[config.mk]
export PLATFORM = ihp-sg13g2
export DESIGN_NAME = shift_mix_columns
export DESIGN_NICKNAME = d
export VERILOG_FILES = /design/src/rtl/aes_pkg.sv /design/src/rtl/mix_single_column.sv /design/src/rtl/shift_mix_columns.sv
export SDC_FILE = /design/constraint.sdc
export NUM_CORES = 1
export LEC_CHECK = 0
export BUFFER_PORTS_ARGS = -buffer_cell sg13g2_buf_1
export CORE_MARGIN = 20
export CORE_UTILIZATION = 57
export CTS_BUF_LIST = sg13g2_buf_8
export DETAILED_ROUTE_END_ITERATION = 7
export HOLD_SLACK_MARGIN = 0.02
export PLACE_DENSITY = 0.93
export SETUP_SLACK_MARGIN = 0.05
export SLEW_MARGIN = 0
export SYNTH_ARGS = -nofsm -noshare
export SYNTH_HDL_FRONTEND = slang
export SYNTH_HIERARCHICAL = 1
export SYNTH_SLANG_ARGS = --single-unit
[constraint.sdc]
create_clock -name clk -period 1.9 [get_ports clk]
set_clock_uncertainty 0.05 [all_clocks]
set_input_delay 0.095 -clock clk [delete_from_list [all_inputs] [get_ports clk]]
set_output_delay 0.095 -clock clk [all_outputs]
set_load 0.05 [all_outputs]
[src/rtl/aes_pkg.sv]
// Shared AES round definitions: widths, the GF(2^8) reduction constant,
// xtime, and the round-block FSM states.
package aes_pkg;

    localparam int AES_STATE_W = 128;
    localparam int BYTE_W      = 8;
    localparam logic [BYTE_W-1:0] GF_POLY = 8'h1B;

    typedef enum logic [1:0] {
        IDLE = 2'd0,
        BUSY = 2'd1,
        DONE = 2'd2
    } state_t;

    // Multiply by x in GF(2^8), reduced by x^8 + x^4 + x^3 + x + 1.
    function automatic logic [BYTE_W-1:0] xtime(input logic [BYTE_W-1:0] b);
        return {b[BYTE_W-2:0], 1'b0} ^ (b[BYTE_W-1] ? GF_POLY : 8'h00);
    endfunction

endpackage

[src/rtl/mix_single_column.sv]
// Combinational MixColumns of one 32-bit column; byte 0 (row 0) sits in bits [31:24].
module mix_single_column
    import aes_pkg::*;
(
    input  logic [31:0] col_in,
    output logic [31:0] col_out
);

    logic [BYTE_W-1:0] a [4];
    logic [BYTE_W-1:0] a2 [4];

    generate
        for (genvar gi = 0; gi < 4; gi++) begin : g_bytes
            assign a[gi]  = col_in[31-8*gi -: 8];
            assign a2[gi] = xtime(a[gi]);
        end
    endgenerate

    // 3*x is written as xtime(x) ^ x.
    assign col_out[31:24] = a2[0] ^ (a2[1] ^ a[1]) ^ a[2] ^ a[3];
    assign col_out[23:16] = a[0] ^ a2[1] ^ (a2[2] ^ a[2]) ^ a[3];
    assign col_out[15:8]  = a[0] ^ a[1] ^ a2[2] ^ (a2[3] ^ a[3]);
    assign col_out[7:0]   = (a2[0] ^ a[0]) ^ a[1] ^ a[2] ^ a2[3];

endmodule

[src/rtl/shift_mix_columns.sv]
// AES ShiftRows + MixColumns round stage: captures a state, mixes one column
// per cycle through a single shared column unit, then holds the result.
module shift_mix_columns
    import aes_pkg::*;
(
    input  logic                   clk,
    input  logic                   rst_n,
    input  logic [AES_STATE_W-1:0] message,
    input  logic                   in_valid,
    input  logic                   final_round,
    output logic                   in_ready,
    output logic [AES_STATE_W-1:0] Emessage,
    output logic                   out_valid,
    input  logic                   out_ready
);

    state_t                 state_reg, state_next;
    logic [1:0]             col_reg;
    logic [AES_STATE_W-1:0] shifted_reg;
    logic                   final_reg;
    logic [AES_STATE_W-1:0] emessage_reg;

    logic [AES_STATE_W-1:0] shifted;
    logic [31:0]            cols [4];
    logic [31:0]            cur_col;
    logic [31:0]            mixed_col;
    logic [31:0]            col_result;
    logic                   accept;

    // Byte (r,c) of the output takes byte (r,(c+r)%4) of the input.
    generate
        for (genvar gi = 0; gi < 16; gi++) begin : g_shift
            localparam int R = gi % 4;
            localparam int C = gi / 4;
            localparam int SRC = 4 * ((C + R) % 4) + R;
            assign shifted[127-8*gi -: 8] = message[127-8*SRC -: 8];
        end
        for (genvar gi = 0; gi < 4; gi++) begin : g_cols
            assign cols[gi] = shifted_reg[127-32*gi -: 32];
        end
    endgenerate

    assign cur_col = cols[col_reg];

    mix_single_column u_mix (
        .col_in  (cur_col),
        .col_out (mixed_col)
    );

    assign col_result = final_reg ? cur_col : mixed_col;
    assign accept     = (state_reg == IDLE) && in_valid;

    always_comb begin
        state_next = state_reg;
        case (state_reg)
            IDLE:    if (in_valid)      state_next = BUSY;
            BUSY:    if (col_reg == 2'd3) state_next = DONE;
            DONE:    if (out_ready)     state_next = IDLE;
            default:                    state_next = IDLE;
        endcase
    end

    always_ff @(posedge clk or negedge rst_n) begin
        if (!rst_n) begin
            state_reg <= IDLE;
        end else begin
            state_reg <= state_next;
        end
    end

    always_ff @(posedge clk or negedge rst_n) begin
        if (!rst_n) begin
            col_reg      <= 2'd0;
            shifted_reg  <= '0;
            final_reg    <= 1'b0;
            emessage_reg <= '0;
        end else if (accept) begin
            shifted_reg <= shifted;
            final_reg   <= final_round;
            col_reg     <= 2'd0;
        end else if (state_reg == BUSY) begin
            case (col_reg)
                2'd0:    emessage_reg[127:96] <= col_result;
                2'd1:    emessage_reg[95:64]  <= col_result;
                2'd2:    emessage_reg[63:32]  <= col_result;
                default: emessage_reg[31:0]   <= col_result;
            endcase
            col_reg <= col_reg + 2'd1;
        end
    end

    assign in_ready  = (state_reg == IDLE);
    assign out_valid = (state_reg == DONE);
    assign Emessage  = emessage_reg;

endmodule

==> metrics.csv, run 1 <==
metric,value,unit
syn_to_final_growth,27.27,%
timing.hold.ws,0.05980,ns
final_util,73.79,%
metal2_usage,33.50,%
r2r_cells,12,
antenna_found_initial,0,
track_usage,13.40,%
grt_overflow,0,
worstMarginPinSlew,0.3005,ns
synth_area_leader_cell,dfrbpq_1,
r2r_slack,-0.1,ns
initial_core_util,57.98,%
via_per_inst,6.652,
yosys_warnings,4,
grt-busiest-layer,Metal2,
gp_congestion,0.5911,
critPathCapture,Emessage[93],
core,0.04058,mm2
layout-drive-gt1-share,11.64,%
tns,-0.2696,ns
status,"complete, but fails checks",
dr.pass1.iters,4,
cp_max_fo,6,
end_kind,flop,
metal4WireLength,3795,um
fmax,0.5000,GHz
layout_common_cells,"buf_1, mux2_1, dfrbpq_1",
fin_crit_sh,105.3,%
wire_per_inst,38.99,um
synth_seq_cells,261,
setup_viol_count_final,8,
dr_wl_metal3,26980,um
max_cap_violations,0,
critical_path_class,flop to flop,
slew_headroom,88.02,%
die_h,243.2,um
synth_top_area_share,54.34,%
io_buffers,262,
cts_sinks,261,
mostFrequentLayoutCell,buf_1,
ant_nets,0,
diodes,0,
worstPathArrival,2.08,ns
metal4_usage,0.9548,%
rsz0062_at_grt,yes,
clock-root-buffer,buf_8,
drt_wl_total,62620,um
syn_area_per_cell,23.86,um2
finalHoldViolCount,0,
syn_area,0.02353,mm2
syn_nets,1119,
dp_cells,1371,
synthTopCellsByArea,"dfrbpq_1, mux2_1, xnor2_1",
ys_seq_area_share,54.34,%
grt_max_degree,9,
clk_latency,0.29,ns
crit_start,col_reg[0],
clk_pin_slew_worst_paths,0.04,ns
wl_metal2,31840,um
vias,10680,
worst_slack,-0.09987,ns
hold_class,input port to flop,
violations,negative setup slack,
grt_pass1_wl,88460,um
synth_cell_types,24,
timing.rr.start,col_reg[0],
drt_first_iter_violations,758,
tritoncts,built,
die_w,243.2,um
die_area,0.05913,mm2
final_cells,1606,
synthCells,986,
ios,263,
numCtsBuffers,42,
grt_pass1_vias,10740,
drv_fanout,0,
dpl.hpwl,44750,um
fp-row-count,53,
num_tap_cells,0,
post-route-drc-count,0,
final_nets,1732,
metal3_usage,20.61,%
fin_crit,2.000,ns
slew_violations,0,
ctsHtreeMaxLevel,3,
clk_path_buf_depth,3,
reg2reg_to,Emessage[93],
critPathLaunchType,flop,
worstPathRequired,1.98,ns
synth_stat cells (all sizes together):
library cell	n
nand2	1
a221oi	32
nor2	6
a21oi	130
mux2	289
and2	5
o21ai	2
inv	2
buf	76
nor3	1
xnor2	102
nand3	1
dfrbpq	261
a21o	32
xor2	8
nor2b	36
and3	1
or2	1
critical path, stage by stage, from the launching register on:
cell and delay [ns]:
dfrbpq_2 0.20, buf_8 0.09, buf_16 0.08, buf_16 0.07
mux2_1 0.17, mux2_2 0.18, xnor2_1 0.16, buf_2 0.11
xnor2_1 0.11, xnor2_1 0.13, nor2b_2 0.10, a221oi_1 0.19
a21oi_1 0.20
area by class of cell:
class                      instances  area, um2
sequential                       261      12790
fill                            1482      10640
clock buffer                      49       1156
timing repair buffer             645       6389
multi-input combinational        647       9589
inverter                           2      10.89
clock inverter                     2      12.70
worst min-delay path by stage:
stage                        startpoint            end  slack (ns)  cells after the start
after floorplan                   rst_n    Emessage[0]        0.14                      0
after global placement    Emessage[116]  Emessage[116]        0.22                      2
after detailed placement  Emessage[115]  Emessage[115]        0.22                      2
after CTS                      in_valid     col_reg[1]        0.04                      4
after global routing           in_valid     col_reg[1]        0.05                      4
final                          in_valid     col_reg[1]        0.06                      4
timing repair:
| action | CTS | global route |
|---|---|---|
| gates resized for setup | 24 | 74 |
| endpoints found under the setup margin | 109 | 128 |
| pin swaps | 17 | 67 |
| setup buffers | 14 | 41 |
| endpoints found under the hold margin | 130 | 0 |
| hold buffers | 130 | 0 |
cell families after synthesis:
group	count (synthesis)	synth area share (%)
xor+xnor	110	6.786
compound gates	196	8.791
flops	261	54.34
simple gates	52	2.028
mux	289	22.29
buf+inv	78	5.768
through the flow:
stage,setup WS (ns),cell area [um2]
floorplan,0.1828,23530
global placement,0.002217,25860
detailed placement,-0.04941,25860
CTS,0.03439,29360
global route,-0.1705,29940
finish,-0.09987,29940
routing by layer:
metal | vias up | part of all wire, %
Metal5 | - | 0.0096
Metal4 | 2 | 6.1
Metal2 | 5237 | 51
Metal1 | 4973 | -
Metal3 | 471 | 43
Power of run 1 is left out: the tool's default activity adds up to more than one toggle a clock period on the data nets, which glitch-free logic cannot reach.
==> inputs of run 2 (changes only) <==
--- a/config.mk
+++ b/config.mk
@@ -6,6 +6,7 @@
 export NUM_CORES = 1
 export LEC_CHECK = 0
 export BUFFER_PORTS_ARGS = -buffer_cell sg13g2_buf_1
+export CORE_ASPECT_RATIO = 1.4
 export CORE_MARGIN = 20
 export CORE_UTILIZATION = 57
 export CTS_BUF_LIST = sg13g2_buf_8
==> metrics.csv, run 2 (same netlist as run 1, synthesis figures left out) <==
metric,value,unit
layout_common_cells,"buf_1, dfrbpq_1, mux2_1",
max_cap_violations,0,
fin_crit,1.969,ns
syn_to_final_growth,26.13,%
nFillCells,1420,
finalHoldViolCount,0,
dp_worst_setup_slack,-0.08984,ns
critPathCapture,Emessage[81],
tritoncts,built,
io_buffers,262,
layout-drive-gt1-share,10.51,%
wl_metal2,31450,um
drt_first_iter_violations,889,
die_h,280.4,um
grt_pass1_wl,89500,um
worst_slack,-0.06871,ns
slowest_delay,0.23,ns
worstPathRequired,1.99,ns
num_tap_cells,0,
core,0.04016,mm2
r2r_cells,12,
antenna_found_initial,0,
slew_violations,0,
status,"complete, but fails checks",
grt_max_degree,9,
metal4WireLength,6585,um
vias,11000,
setup_viol_count_final,35,
timing.rr.start,col_reg[0],
critical_path_class,flop to flop,
hold_class,input port to async pin,
crit_start,col_reg[0],
r2r_slack,-0.07,ns
rsz0062_at_grt,yes,
clk_path_buf_depth,3,
initial_core_util,58.59,%
end_kind,flop,
cts_sinks,261,
timing.critical_path.mode_cell,xnor2_1,
final_nets,1707,
grt_pass1_vias,10720,
clk_pin_slew_worst_paths,0.04,ns
numCtsBuffers,42,
path_delay_family,multiplexers,
slew_headroom,81.56,%
reg2reg_to,Emessage[81],
dpl.hpwl,43800,um
die_w,211.7,um
track_usage,13.67,%
cp.depth,12,
cp_cell_sequence,"buf_8, buf_16, buf_16, mux2_2, mux2_2, buf_8, xnor2_1, xnor2_1, xnor2_1, nor2b_2, a221oi_1, a21oi_1",
clock-root-buffer,buf_8,
dr.pass1.iters,4,
cp_slowest_cell,dfrbpq_2,
dr_wl_metal3,25760,um
ant_nets,0,
ctsHtreeMaxLevel,3,
gp_congestion,0.5756,
post-route-drc-count,0,
violations,negative setup slack,
wire_per_inst,40.42,um
die_area,0.05936,mm2
cp_max_fo,7,
drv_fanout,0,
diodes,0,
drt_wl_total,63860,um
fp-row-count,62,
crit_buf_inv,4,
worstPathArrival,2.06,ns
clk_latency,0.29,ns
grt_overflow,0,
critPathLaunchType,flop,
dr.max_layer_used,Metal5,
mostFrequentLayoutCell,buf_1,
fmax,0.5079,GHz
worstMarginPinSlew,0.4623,ns
via_per_inst,6.959,
ios,263,
fin_crit_sh,103.6,%
run 2: how the worst min path moves through the flow:
stage	startpoint	end	slack (ns)	depth (start not counted)
after floorplan	rst_n	Emessage[0]	0.14	0
after global placement	Emessage[93]	Emessage[93]	0.22	2
after detailed placement	Emessage[127]	Emessage[127]	0.22	2
after CTS	rst_n	col_reg[0]	0.05	2
after global routing	rst_n	col_reg[0]	0.03	2
final	rst_n	col_reg[0]	0.06	2
run 2: timing repair:
| action | in CTS | in global routing |
|---|---|---|
| setup buffers | 18 | 29 |
| gates resized for setup | 20 | 60 |
| hold endpoints to repair | 131 | 0 |
| endpoints found under the setup margin | 128 | 128 |
| hold buffers | 131 | 0 |
| pin swaps | 20 | 53 |
run 2: layout make-up:
class	instances	area, um2	area share (%)
flip-flops and latches	261	12790	43.09
multi-input cells	647	9536	32.13
repair buffers	620	6164	20.77
clock buffers	50	1179	3.974
inverters	2	10.89	0.03668
run 2: worst register-to-register path, stage delays in order (launching register included):
cell	delay, ns
dfrbpq_2	0.23
buf_8	0.10
buf_16	0.08
buf_16	0.07
mux2_2	0.19
mux2_2	0.19
buf_8	0.10
xnor2_1	0.10
xnor2_1	0.11
xnor2_1	0.14
nor2b_2	0.12
a221oi_1	0.19
a21oi_1	0.15
run 2: metrics by stage:
step	utilization (%)	hold slack (ns)	instance area (um2)	TNS [ns]	instances
after global placement	63.93	0.2194	25680	-0.2371	1352
final	73.90	0.06373	29680	-0.7789	1580
after CTS	72.78	0.05041	29230	0	1551
after global routing	73.90	0.03388	29680	-9.492	1580
after floorplan	-	0.1420	23530	0	986
after detailed placement	63.93	0.2234	25680	-1.921	1352
run 2: routing by layer:
| metal | global-route usage [%] | up-vias |
|---|---|---|
| Metal1 | - | 4930 |
| Metal2 | 35.89 | 5288 |
| Metal3 | 19.03 | 771 |
| Metal4 | 2.046 | 6 |
| Metal5 | 0 | - |
Power of run 2 is left out for the same reason.
==> inputs of run 3 (changes only) <==
--- a/config.mk
+++ b/config.mk
@@ -12,7 +12,7 @@
 export CTS_BUF_LIST = sg13g2_buf_8
 export DETAILED_ROUTE_END_ITERATION = 7
 export HOLD_SLACK_MARGIN = 0.02
-export PLACE_DENSITY = 0.93
+export PLACE_DENSITY_LB_ADDON = 0.15
 export SETUP_SLACK_MARGIN = 0.05
 export SLEW_MARGIN = 0
 export SYNTH_ARGS = -nofsm -noshare
==> metrics.csv, run 3 (same netlist as run 1, synthesis figures left out) <==
metric,value,unit
tritoncts,built,
ant_nets,0,
track_usage,12.12,%
fp-row-count,62,
mostFrequentLayoutCell,buf_1,
cts_sinks,261,
dr.pass1.iters,4,
wire_per_inst,34.33,um
dpl.hpwl,42850,um
post-route-drc-count,0,
grt_max_degree,9,
gp_congestion,0.5653,
critPathLaunchType,flop,
grt_overflow,0,
setup_viol_count_final,0,
die_area,0.05936,mm2
slew_violations,0,
worst_slack,0.03559,ns
final_nets,1724,
clk_pin_slew_worst_paths,0.03,ns
slew_headroom,86.06,%
die_w,211.7,um
worstPathRequired,2.01,ns
grt_pass1_vias,10590,
drt_first_iter_violations,494,
diodes,0,
drv_fanout,0,
critical_path_class,flop to flop,
ios,263,
fin_crit_sh,98.13,%
drt_wl_total,54820,um
die_h,280.4,um
via_per_inst,6.187,
initial_core_util,58.59,%
antenna_found_initial,0,
status,"finished, final reports clean",
layout-drive-gt1-share,9.831,%
worstMarginPinSlew,0.3494,ns
max_cap_violations,0,
clk_path_buf_depth,3,
clock-root-buffer,buf_8,
end_kind,flop,
r2r_slack,0.04,ns
worstPathArrival,1.97,ns
ctsHtreeMaxLevel,3,
numCtsBuffers,42,
hold_class,input port to flop,
vias,9881,
fin_crit,1.864,ns
layout_common_cells,"buf_1, mux2_1, dfrbpq_1",
finalHoldViolCount,0,
fmax,0.5364,GHz
num_tap_cells,0,
clk_latency,0.29,ns
dp_worst_setup_slack,-0.1049,ns
syn_to_final_growth,26.25,%
core,0.04016,mm2
io_buffers,262,
cp_max_fo,7,
rsz0062_at_grt,yes,
grt_pass1_wl,81140,um
[run 3: cell types whose count changed in the layout (fill, tap and decap cells not counted), sizes merged]
cell,delta
dlygate4sd3,-1
buf,+18
[run 3: final timing paths]
path                                end    startpoint  depth (start not counted)
min in group asynchronous     cols[119]         rst_n                          2
max in group asynchronous      cols[44]         rst_n                          4
min reg2reg                Emessage[83]  Emessage[83]                          2
min                          col_reg[1]      in_valid                          4
max reg2reg                Emessage[40]    col_reg[0]                         11
max                        Emessage[40]    col_reg[0]                         11
[run 3: worst max-delay path, cell delays in order, from the launching register on]
cell and delay, ns:
dfrbpq_2 0.20, buf_4 0.14, buf_8 0.10, mux2_1 0.17, mux2_2 0.19, buf_2 0.12
xnor2_1 0.14, xnor2_1 0.13, xnor2_1 0.12, nor2b_2 0.16, a21o_1 0.12, mux2_1 0.10
[run 3: stage by stage]
step	util [%]	std cells	TNS (ns)	hold slack [ns]	cell area (um2)
2_1_floorplan	-	986	0	0.1420	23530
3_3_place_gp	64.78	1392	-0.7743	0.2199	26010
3_5_place_dp	64.78	1392	-1.008	0.2218	26010
4_1_cts	73.37	1581	0	0.02831	29460
5_1_grt	73.97	1597	-1.524	0.04970	29710
6_report	73.97	1597	0	0.05482	29710
[run 3: cell type report]
class	count	area [um2]
clock buffer	50	1179
fill	1568	10450
inverter	2	10.89
multi-input combinational	647	9542
sequential	261	12790
timing repair buffer	637	6185
[run 3: layer usage]
layer	global-route usage, %	vias up	wire length [um]
Metal1	-	4966	-
Metal3	19.47	228	25130
Metal5	0	-	5
Metal4	0.4001	2	1507
Metal2	29.85	4685	28180
[run 3: timing repair]
item                                    CTS  global route
pin swaps                                18            36
setup buffers                             9            16
hold buffers                            130             0
resized for setup                        28            36
endpoints found under the hold margin   130             0
endpoints found under the setup margin   94           124
Power of run 3 is left out for the same reason.
